`src/rtl/cvtb_mode_ctrl.sv`:
```
// Buffer ownership scheduler for the convertible FIFO/packet buffer:
// receive a packet, hand it to the processor, then drain it downstream.
module cvtb_mode_ctrl #(
   parameter int ADDR_W       = 8,
   parameter int PROC_TIMEOUT = 1024
) (
   input  logic              clk,
   input  logic              rst_n,
   input  logic              in_valid,
   input  logic              in_eop,
   output logic              in_ready,
   output logic              wr_en,
   output logic [ADDR_W-1:0] wr_addr,
   output logic              cpu_run,
   output logic              cpu_pc_reset,
   input  logic              cpu_done,
   output logic [ADDR_W-1:0] head_addr,
   output logic [ADDR_W-1:0] tail_addr,
   output logic [ADDR_W-1:0] rd_addr,
   output logic              out_valid,
   output logic              out_eop,
   input  logic              out_ready,
   output logic [1:0]        mem_owner,
   output logic              overflow,
   output logic              timeout
);

   typedef enum logic [1:0] {
      IDLE = 2'b00,
      RECV = 2'b01,
      PROC = 2'b10,
      SEND = 2'b11
   } state_t;

   localparam logic [15:0]       WD_LAST  = 16'(PROC_TIMEOUT - 1);
   localparam logic [ADDR_W-1:0] ADDR_MAX = '1;

   state_t      state;
   logic [15:0] wdog;
   logic        last_word;

   assign in_ready  = (state == IDLE) || (state == RECV);
   assign wr_en     = in_valid & in_ready;
   assign out_eop   = out_valid & (rd_addr == tail_addr);
   assign mem_owner = state;
   // The word at the top address closes the packet even without in_eop.
   assign last_word = in_eop || (wr_addr == ADDR_MAX);

   always_ff @(posedge clk or negedge rst_n) begin
      if (!rst_n) begin
         state        <= IDLE;
         wr_addr      <= '0;
         rd_addr      <= '0;
         head_addr    <= '0;
         tail_addr    <= '0;
         cpu_run      <= 1'b0;
         cpu_pc_reset <= 1'b0;
         out_valid    <= 1'b0;
         overflow     <= 1'b0;
         timeout      <= 1'b0;
         wdog         <= '0;
      end else begin
         cpu_pc_reset <= 1'b0;
         unique case (state)
            IDLE: begin
               if (wr_en) begin
                  head_addr <= '0;
                  wr_addr   <= ADDR_W'(1);
                  if (in_eop) begin
                     tail_addr    <= '0;
                     state        <= PROC;
                     cpu_pc_reset <= 1'b1;
                     wdog         <= '0;
                  end else begin
                     state <= RECV;
                  end
               end
            end
            RECV: begin
               if (wr_en) begin
                  if (wr_addr != ADDR_MAX)
                     wr_addr <= wr_addr + ADDR_W'(1);
                  if (last_word) begin
                     tail_addr    <= wr_addr;
                     state        <= PROC;
                     cpu_pc_reset <= 1'b1;
                     wdog         <= '0;
                     if (!in_eop)
                        overflow <= 1'b1;
                  end
               end
            end
            PROC: begin
               if (cpu_done || (wdog == WD_LAST)) begin
                  state     <= SEND;
                  cpu_run   <= 1'b0;
                  rd_addr   <= head_addr;
                  out_valid <= 1'b0;
                  if (!cpu_done)
                     timeout <= 1'b1;
               end else begin
                  wdog    <= wdog + 16'd1;
                  cpu_run <= 1'b1;
               end
            end
            SEND: begin
               // Each word gets a dead cycle to cover the buffer read latency.
               if (!out_valid) begin
                  out_valid <= 1'b1;
               end else if (out_ready) begin
                  out_valid <= 1'b0;
                  if (rd_addr == tail_addr) begin
                     state     <= IDLE;
                     wr_addr   <= '0;
                     head_addr <= '0;
                     tail_addr <= '0;
                     rd_addr   <= '0;
                  end else begin
                     rd_addr <= rd_addr + ADDR_W'(1);
                  end
               end
            end
            default: state <= IDLE;
         endcase
      end
   end

endmodule
```
`config.mk`:
```
export PLATFORM = asap7
export DESIGN_NAME = cvtb_mode_ctrl
export DESIGN_NICKNAME = d
export VERILOG_FILES = /design/src/rtl/cvtb_mode_ctrl.sv
export SDC_FILE = /design/constraint.sdc
export NUM_CORES = 1
export LEC_CHECK = 0
export BUFFER_PORTS_ARGS = -buffer_cell BUFx2_ASAP7_75t_R
export CAP_MARGIN = 5
export CORE_AREA = 0.5 0.5 11.3 11.5
export CORNER = BC
export DETAILED_ROUTE_END_ITERATION = 8
export DIE_AREA = 0 0 11.8 12
export MAX_ROUTING_LAYER = M5
export SYNTH_ARGS = -nofsm -noshare
export SYNTH_HDL_FRONTEND = slang
export SYNTH_SLANG_ARGS = --single-unit
```
`constraint.sdc`:
```
# times in ps, capacitances in fF
create_clock -name clk -period 550 [get_ports clk]
set_input_delay 27.5 -clock clk [delete_from_list [all_inputs] [get_ports clk]]
set_output_delay 27.5 -clock clk [all_outputs]
set_load 1 [all_outputs]
```
# Yosys cells after proc, flatten, opt, wreduce, memory -nomap -nowiden
# Cells that the tools add are included.
[word_totals]
register_bits = 55
elab_cells = 96
[op_classes]
add_sub_neg = 3
n_eq_ne = 17
muxes = 44
n_bitwise = 4
n_reduce_logical = 17
[op_table]
columns = ["operator", "n"]
rows = [
  ["$mux W8", 15],
  ["$mux W16", 5],
  ["$pmux W16 S3", 1],
  ["$pmux W8 S3", 2],
  ["$pmux W8 S2", 2],
  ["$ne A2 B2 Y1 const B", 9],
  ["$add A16 B1 Y16 const B", 1],
  ["$add A8 B1 Y8 const B", 2],
  ["$eq A16 B10 Y1 const B", 1],
  ["$mux W2", 8],
  ["$reduce_and A7 Y1", 2],
  ["$eq A8 B8 Y1", 1],
  ["$eq A8 B8 Y1 const B", 1],
  ["$mux W1", 8],
  ["$ne A8 B8 Y1 const B", 1],
  ["$pmux W2 S4", 1],
  ["$reduce_and A4 Y1", 2],
  ["$reduce_and A8 Y1", 1],
  ["$reduce_and A6 Y1", 1],
  ["$reduce_bool A3 Y1", 2],
  ["$reduce_and A5 Y1", 1],
  ["$eq A2 B2 Y1 const B", 2],
  ["$pmux W1 S2", 2],
  ["$reduce_bool A2 Y1", 2],
  ["other kinds (8)", 12],
]

# Depth between registers and ports, before layout
# Gate-level depths: netlist (run 1).
[logic_depth]
word_depth = 5
ltp_mapped = 7

# Worst setup path after synthesis (run 1)
# OpenSTA, ideal clock, no wires.
[synth_path]
path_kind = "register to register"
startpoint = "register wr_addr[0]"
endpoint = "register tail_addr[6]"
setup_time_ps = 14.6
t_arrival_ps = 195.1
required_ps = 535.4
path_slack_ps = 340.3
stages_incl_launch_ff = 7
path_buffers = 1
path_cell_list = "DFFASRHQNx1 -> OR4x2 -> OR3x2 -> NAND2x1 -> BUFx6f -> AND5x2 -> AO21x2"
[synth_between]
elab_chain_cells = 4
[synth_lines]
columns = ["element", "line_no", "rtl"]
rows = [
  ["start, declared", "13", "output logic [ADDR_W-1:0] wr_addr,"],
  ["start signal, assigned", "82", "wr_addr <= wr_addr + ADDR_W'(1);"],
  ["$eq A8 B8 Y1", "47", "assign last_word = in_eop || (wr_addr == ADDR_MAX);"],
  ["$logic_or A1 B1 Y1", "47", ""],
  ["$ne A2 B2 Y1 (no source line)", "--", ""],
  ["$reduce_and A8 Y1 (no source line)", "--", ""],
  ["end signal, assigned", "84", "tail_addr <= wr_addr;"],
  ["end, declared", "18", "output logic [ADDR_W-1:0] tail_addr,"],
]
# No other way between the ends.
# A chain may end at the register's enable or synchronous reset.

# Worst setup path in the final report (run 1)
[layout_path]
startpoint = "register state[1], in the netlist mem_owner[1]"
endpoint = "register tail_addr[7]"
[layout_between]
elab_chain_cells = 5
word_cells_on_any_way = 15
cone_classes = "9 x eq/ne; 1 x mux; 1 x bitwise; 4 x reduce/logical"
[layout_lines]
columns = ["element", "line_no", "rtl"]
rows = [
  ["start, declared", "38", "state_t state;"],
  ["start signal, assigned", "51", "state <= IDLE;"],
  ["start signal, assigned", "71", "state <= PROC;"],
  ["start signal, assigned", "75", "state <= RECV;"],
  ["$eq A2 B1 Y1 or $logic_not A2 Y1 (tied branches)", "42, 64", ""],
  ["$logic_or A1 B1 Y1", "42", "assign in_ready = (state == IDLE) || (state == RECV);"],
  ["$and A1 B1 Y1", "43", "assign wr_en = in_valid & in_ready;"],
  ["$ne A2 B2 Y1 (no source line)", "--", ""],
  ["$reduce_and A8 Y1 (no source line)", "--", ""],
]
# Parallel ways exist; a longest one is shown, timed or not.

==> flow_summary.toml, run 1 <==
[outcome]
status = "finished, final reports clean"

[cells_and_area]
mostFrequentLayoutCell = "INVx1"
nNetsFinal = 410
drive_above_1_share_pct = 28.40
area_growth_pct = 13.68
final_cell_mix = "54 x INVx1, 47 x DFFASRHQNx1, 47 x TIEHIx1, 40 x BUFx2, 17 x AND3x1"
antenna_cells = 0

[die]
boundaryPins = 48
die_area_sq_um = 141.6
die_x_um = 11.80
die_h_um = 12
initial_core_util_pct = 38.20
fp-row-count = 40
core_area_sq_um = 116.1

[yosys]
ys_seq_area_share_pct = 40.18
syn_inst = 328
synth_area_sq_um = 44.34
synth_cell_type_count = 39
syn_area_per_cell_sq_um = 0.1352
yosys_warnings = 1
ys_ff_latch = 47

[pwr]
leakagePower_nw = 24.16
p_sw_share_pct = 47.68
power.internal_mw = 0.2790
combPwrFrac_pct = 57.2
switchingPower_mw = 0.2542
power_frac_clock_pct = 13.7
seqPwrFrac_pct = 29.0
irDropWorstVdd_mv = 3.873
totalPowerFinal_mw = 0.5332
p_per_area_nw_per_um2 = 10580

[drt]
viasPerCell = 6.619
route.m4.wl_um = 55
route.detailed.drc = 0
dr_wl_m3_um = 435
drt-wirelength-per-cell_um = 1.835
drt-m2-wl_um = 374
finalWirelength_um = 890
drtIter0Drc = 118
route.vias.total = 3210
firstDrtPassIters = 3
detail-route-antenna-nets = 0

[critical_path]
start_kind = "flop"
worstPathCellList = "INVx1, NAND2x1, AND3x2, AND5x1, AO21x2"
critPathCaptureType = "flop"
slowest_stage = "DFFASRHQNx1"
crit_buf_inv = 1
critPathKind = "flop to flop"
slowest_delay_ps = 83
cp_max_fo = 15
cp_data_arrival_time_ps = 292
crit_family = "simple AND/OR/NAND/NOR gates"
required_ps = 581

[grt]
grt_pass1_wl_um = 1422
grt_max_degree = 48
overflow = 0
grt_pass1_vias = 2959
grtUsageTotal_pct = 10.17

[clock_tree]
cts_root_buf = "BUFx4"
numCtsBuffers = 5
clock_latency_ps = 45
clock_path_buffers = 2
h-tree-depth = 2
cts.sinks = 47
post_cts_resized = 0
clk_pin_slew_ps = 23
tritoncts = "done"

[timing]
fin_tns_setup_ps = 0
period_share_pct = 47.41
maxSlewHeadroom_pct = 51.77
rsz0062_at_grt = "no"
clock_skew_ps = 4.026
period_needed_ps = 260.7
setup_viol = 0
hold_violations = 0
slew_viol_final = 0
fmaxAchievable_mhz = 3835
tightest_slew_ps = 154.3

[place]
hpwl_um = 657.6
portBuffers = 39
gp_congestion = 0.5476

[worst_hold_path]
hp-class = "input port to flop"

[run]
cap_violations = 0
-- per-layer routing --
metal | GRT usage (%) | share of wire [%]
M2 | 19.43 | 42
M5 | 2.055 | 2.7
M4 | 1.633 | 6.2
M6 | - | 0
M7 | - | 0
M3 | 15.29 | 49
-- worst paths after layout --
kind	from	to	slack (ps)	depth (start not counted)
max	mem_owner[1]$_DFFE_PN0P_	tail_addr[7]$_DFFE_PN0P_	289	5
min	cpu_done	timeout$_DFFE_PN0P_	3	3
max reg2reg	mem_owner[1]$_DFFE_PN0P_	tail_addr[7]$_DFFE_PN0P_	289	5
min reg2reg	overflow$_DFFE_PN0P_	overflow$_DFFE_PN0P_	38	1
max in group asynchronous	rst_n	wdog[13]$_DFFE_PN0P_	510	1
min in group asynchronous	rst_n	rd_addr[5]$_DFFE_PN0P_	8	1
-- cells by family (layout without fill, tap and decap cells) --
| family | after synthesis | count (layout) | share of synthesized area, % |
|---|---|---|---|
| other | 2 | 55 | 0.1973 |
| xor gates and xnor gates | 8 | 8 | 2.894 |
| AOI/OAI and AO/OA | 81 | 81 | 21.74 |
| buffers and inverters | 79 | 103 | 10.65 |
| and+or+nand+nor | 111 | 111 | 24.33 |
| DFF | 47 | 47 | 40.18 |
-- flip-flops by register name (all words and copies together) (netlist names) --
signal and flops:
cpu_pc_reset 1, overflow 1, tail_addr 8, cpu_run 1, rd_addr 8, wdog 16, out_valid 1, mem_owner 2
wr_addr 8, timeout 1
-- worst register-to-register path, stage by stage, from the launching register on --
cell and delay [ps]:
DFFASRHQNx1 83, INVx1 45, NAND2x1 38, AND3x2 36, AND5x1 33, AO21x2 13
-- cell type report --
type / instances / area (sq um)
tie: 55 / 2.406
multi-input combinational: 200 / 21.71
inverter: 55 / 2.435
clock buffer: 5 / 0.5103
timing repair buffer: 40 / 2.916
clock inverter: 3 / 0.2770
fill: 602 / 65.65
tap: 80 / 2.333
sequential: 47 / 17.82
-- stage by stage --
stage	instance area, sq um	util (%)	setup WS (ps)	hold slack [ps]	instances
floorplan	46.66	-	340.3	10.60	381
global placement	49.54	42.69	292.1	37.41	476
detailed placement	49.54	42.69	291.6	37.32	476
CTS	50.40	43.43	290.0	3.915	485
global route	50.40	43.43	281.2	2.806	485
finish	50.40	43.43	289.3	3.338	485
-- Yosys cell counts --
master	instances	area [sq um]
OAI21x1	10	1.166
BUFx2	11	0.8019
AOI22x1	2	0.2916
OR3x2	2	0.2041
AND4x1	10	1.021
AND2x4	2	0.2916
OR2x2	7	0.6124
INVx1	54	2.362
AND5x1	5	0.5832
NAND3x1	1	0.1604
NOR2x1	10	0.8748
OA22x2	1	0.1458
XOR2x2	8	1.283
AND3x1	17	1.487
AND3x2	1	0.1021
OR5x1	2	0.2333
OAI22x1	7	1.021
OR4x2	1	0.1166
TIELOx1	1	0.04374
AND5x2	1	0.2916
OR4x1	14	1.429
OA21x2	7	0.7144
AO221x1	8	1.166
AND2x2	9	0.7873
INVx3	1	0.07290
DFFASRHQNx1	47	17.82
AOI211x1	2	0.3499
AO221x2	3	0.4811
NOR2x2	1	0.1458
BUFx3	6	0.5249
NAND2x1	12	1.050
BUFx6f	5	0.7290
AO21x1	12	1.050
OA211x2	14	1.633
TIEHIx1	1	0.04374
AO21x2	9	0.9185
OR3x1	16	1.400
AOI21x1	6	0.6998
BUFx4f	2	0.2333
-- power groups by stage --
stage          Combinational (mW)  Sequential (mW)  Clock, mW
2_1_floorplan               0.298            0.139          0
3_3_place_gp                0.304            0.158          0
3_5_place_dp                0.305            0.158          0
4_1_cts                     0.306            0.155     0.0755
5_1_grt                     0.320            0.157     0.0790
6_report                    0.305            0.155     0.0733
-- repair_timing --
item | 4_1_cts | 5_1_grt
setup buffers | 0 | 0
setup endpoints to repair | 0 | 0
hold buffers | 1 | 0
endpoints found under the hold margin | 2 | 0
(Power assumes the default switching activity.)
==> run 2, diff against run 1 <==
- clock period: 550 -> 230 ps (I/O delays scaled with it)
==> flow_summary.toml, run 2 (synthesized netlist as in run 1, its figures left out) <==
[outcome]
status = "finished, violations left"
violations = "hold timing"

[timing]
setup_viol = 0
tightest_slew_ps = 165.4
hold_violations = 1
fmaxAchievable_mhz = 4514
clock_skew_ps = 5.121
period_share_pct = 96.32
setup_slack_ps = 8.460
hold_ws_ps = -2.351
maxSlewHeadroom_pct = 48.30
rsz0062_at_grt = "no"
fin_tns_setup_ps = 0
slew_viol_final = 0
period_needed_ps = 221.5

[cells_and_area]
mostFrequentLayoutCell = "INVx1"
area_growth_pct = 20.72
fin_area_sq_um = 53.52
top_register = "wdog"
final_cell_mix = "54 x INVx1, 47 x DFFASRHQNx1, 47 x TIEHIx1, 45 x BUFx2, 30 x BUFx3"
n_fill_cell = 623
nNetsFinal = 445
seq_area_sq_um = 17.82
antenna_cells = 0
largest_reg_flops = 16
multiInputGateArea_sq_um = 21.71
drive_above_1_share_pct = 34.09

[clock_tree]
numCtsBuffers = 5
tritoncts = "done"
clock_path_buffers = 2
clock_latency_ps = 46
cts_root_buf = "BUFx4"
h-tree-depth = 2
clk_pin_slew_ps = 24
cts.sinks = 47

[drt]
drtIter0Drc = 70
detail-route-antenna-nets = 0
route.detailed.drc = 0
finalWirelength_um = 927
drt-wirelength-per-cell_um = 1.783
firstDrtPassIters = 4
route.vias.total = 3446
viasPerCell = 6.627

[place]
portBuffers = 39
pre_cts_ws_ps = 11.47
placedInstanceArea_sq_um = 52.17
gp_congestion = 0.5607
hpwl_um = 719.9

[critical_path]
critPathKind = "flop to flop"
cp_data_arrival_time_ps = 254
start_kind = "flop"
cp_max_fo = 20
required_ps = 262
critPathCaptureType = "flop"

[grt]
grt_pass1_wl_um = 1480
grt_max_degree = 48
grt_pass1_vias = 3095
overflow = 0
grtUsageTotal_pct = 10.44

[die]
die_x_um = 11.80
fp-row-count = 40
boundaryPins = 48
core_area_sq_um = 116.1
initial_core_util_pct = 38.20
die_h_um = 12
die_area_sq_um = 141.6

[pwr]
p_per_area_nw_per_um2 = 25680
totalPowerFinal_mw = 1.374
irDropWorstVdd_mv = 13.12
leakagePower_nw = 28.32

[run]
cap_violations = 0

[worst_hold_path]
hp-class = "input port to asynchronous set/reset pin"
[run 2: cell types whose count changed in the layout (fill, tap and decap cells not counted)]
cell,previous run,this run
INVx5,2,1
BUFx12,0,1
BUFx3,0,30
BUFx2,40,45
[run 2: worst max-delay path, stage by stage, from the launching register on]
cell         delay, ps
DFFASRHQNx1         50
OR5x1               47
NOR2x2              18
AO21x2              37
AO21x2              29
AO221x2             25
[run 2: cell type report]
| class | instances | share of cell area (%) |
|---|---|---|
| clock inverter | 2 | 0.3269 |
| timing repair buffer | 75 | 11.03 |
| inverter | 55 | 4.549 |
| sequential | 47 | 33.29 |
| tie | 55 | 4.495 |
| tap | 80 | 4.358 |
| clock buffer | 6 | 1.389 |
| multi-input combinational | 200 | 40.56 |
[run 2: stage by stage]
| stage | utilization (%) | hold slack, ps | std cells |
|---|---|---|---|
| finish | 46.12 | -2.351 | 520 |
| global route | 46.12 | 0.3328 | 520 |
| CTS | 46.12 | 2.429 | 520 |
| detailed placement | 44.95 | 31.17 | 506 |
| global placement | 44.95 | 30.52 | 506 |
| floorplan | - | -5.404 | 381 |
[run 2: timing repair]
item / in CTS / in global routing
resized for setup: 0 / 0
setup buffers: 0 / 0
endpoints found under the hold margin: 20 / 0
hold buffers: 6 / 0
[run 2: power breakdown]
group          internal [mW]  switching, mW
clock                 0.0878          0.110
combinational          0.378          0.468
sequential             0.285         0.0459
[run 2: routing by layer]
metal  track usage (%)  vias up  wire, um
M3               15.80      201       455
M6                   -        0         0
M4               1.175       37        68
M5               1.970        0        24
M2               20.43     1899       377
M7                   -        -         0
M1                   -     1309         -
[run 2: path summary, 6_finish.rpt]
kind / start / to / slack (ps) / cells past startpoint
max in group asynchronous: rst_n / wdog[4]$_DFFE_PN0P_ / 190 / 2
worst min register to register: timeout$_DFFE_PN0P_ / timeout$_DFFE_PN0P_ / 38 / 1
worst min-delay path: rst_n / rd_addr[7]$_DFFE_PN0P_ / -2 / 2
worst max-delay path: wdog[9]$_DFFE_PN0P_ / wdog[12]$_DFFE_PN0P_ / 8 / 5
worst max register to register: wdog[9]$_DFFE_PN0P_ / wdog[12]$_DFFE_PN0P_ / 8 / 5
min in group clk: cpu_done / timeout$_DFFE_PN0P_ / 3 / 4
==> run 3, diff against run 2 <==
- CORE_AREA: 0.5 0.5 11.3 11.5 -> 0.8 0.8 11.6 11.8
- DIE_AREA: 0 0 11.8 12 -> 0 0 12.4 12.6
==> flow_summary.toml, run 3 (synthesized netlist as in run 1, its figures left out) <==
[critical_path]
start_kind = "flop"
critPathCaptureType = "flop"
worst_path_most_repeated_cell = "AO21x2"
worstPathCellList = "OR5x1, NOR2x2, AO21x2, AO21x2, AO221x2"
cp_data_arrival_time_ps = 254
cp_max_fo = 20
cp.depth = 5
r2r_end = "wdog[12]$_DFFE_PN0P_"
crit_family = "compound AO/OA/AOI/OAI gates"
r2r_start = "wdog[9]$_DFFE_PN0P_"
rr_worst_depth = 5
critPathKind = "flop to flop"
slowest_stage = "DFFASRHQNx1"
crit_buf_inv = 0
ff2ff_setup_slack_ps = 9
required_ps = 263
slowest_delay_ps = 50

[clock_tree]
cts.sinks = 47
numCtsBuffers = 5
cts_root_buf = "BUFx4"
clock_path_buffers = 2
tritoncts = "done"
h-tree-depth = 2
clk_pin_slew_ps = 21
post_cts_resized = 0
clock_latency_ps = 45

[cells_and_area]
nNetsFinal = 445
antenna_cells = 0
area_growth_pct = 20.78
drive_above_1_share_pct = 34.09
largest_reg_flops = 16
final_cell_mix = "54 x INVx1, 47 x DFFASRHQNx1, 47 x TIEHIx1, 45 x BUFx2, 30 x BUFx3"
mostFrequentLayoutCell = "INVx1"
top_register = "wdog"
fin_area_sq_um = 53.55
fin_util_pct = 46.14
stdcell_count = 520

[drt]
route.m4.wl_um = 58
drt-wirelength-per-cell_um = 1.827
dr_wl_m3_um = 470
detail-route-antenna-nets = 0
drtIter0Drc = 88
route.detailed.drc = 0
firstDrtPassIters = 4
viasPerCell = 6.492
finalWirelength_um = 950
drt-m2-wl_um = 403
route.vias.total = 3376

[pwr]
irDropWorstVdd_mv = 14.45
leakagePower_nw = 28.33
totalPowerFinal_mw = 1.374
p_per_area_nw_per_um2 = 25660

[grt]
grt_max_degree = 48
overflow = 0
grt_pass1_wl_um = 1539
grtUsageTotal_pct = 9.951
gr-usage-m3_pct = 15.23
use_m2_pct = 19.20
m4_usage_pct = 1.426
busiest_layer = "M2"
grt_pass1_vias = 3166

[place]
gp_congestion = 0.5784
portBuffers = 39
hpwl_um = 734.6
pre_cts_ws_ps = 11.97
placedInstanceArea_sq_um = 52.17
dpl.cell_count = 506

[timing]
tightest_slew_ps = 152.4
rsz0062_at_grt = "no"
period_needed_ps = 221.3
setup_slack_ps = 8.714
hold_ws_ps = 2.658
maxSlewHeadroom_pct = 52.36
fin_tns_setup_ps = 0
setup_viol = 0
hold_violations = 0
clock_skew_ps = 3.977
slew_viol_final = 0
fmaxAchievable_mhz = 4519
period_share_pct = 96.21

[die]
fp-row-count = 40
core_area_sq_um = 116.1
initial_core_util_pct = 38.20
die_area_sq_um = 156.2
die_x_um = 12.40
die_h_um = 12.60
boundaryPins = 48

[worst_hold_path]
whs_endpoint = "timeout$_DFFE_PN0P_"
hp-class = "input port to flop"
hold_start = "cpu_done"
hold_depth = 4

[run]
cap_violations = 0

[outcome]
status = "finished, final reports clean"
run 3: repair_timing:
| item | in CTS | in global routing |
|---|---|---|
| hold endpoints to repair | 12 | 0 |
| setup buffers | 0 | 0 |
| hold buffers | 6 | 0 |
run 3: where the power goes:
group	switching (mW)	internal [mW]
logic	0.470	0.378
clock network	0.103	0.0941
registers	0.0433	0.286
total	0.617	0.757
run 3: layer usage:
metal	vias to the layer above	part of all wire, %
M2	1858	42
M4	32	6.1
M5	0	1.7
M6	0	0
M3	177	49
M7	-	0
M1	1309	-
run 3: cell type report:
cell class	count	area [sq um]
clock buffer	7	0.8602
clock inverter	1	0.08748
fill	609	62.50
inverter	55	2.435
multi-input combinational	200	21.71
sequential	47	17.82
tap	80	2.333
tie	55	2.406
timing repair buffer	75	5.905
run 3: worst max-delay path by stage:
stage	startpoint	end	slack (ps)
6_report	wdog[9]$_DFFE_PN0P_	wdog[12]$_DFFE_PN0P_	9
5_1_grt	wdog[9]$_DFFE_PN0P_	wdog[12]$_DFFE_PN0P_	3
4_1_cts	wdog[9]$_DFFE_PN0P_	wdog[12]$_DFFE_PN0P_	10
3_5_place_dp	wdog[9]$_DFFE_PN0P_	wdog[12]$_DFFE_PN0P_	12
3_3_place_gp	wdog[9]$_DFFE_PN0P_	wdog[14]$_DFFE_PN0P_	14
2_1_floorplan	wr_addr[0]$_DFFE_PN0P_	tail_addr[6]$_DFFE_PN0P_	20
run 3: tightest hold or removal path: cells and delay by family:
family	cells	cell delay, ps
simple gates	1	18
buf+inv	2	22
compound gates	1	7
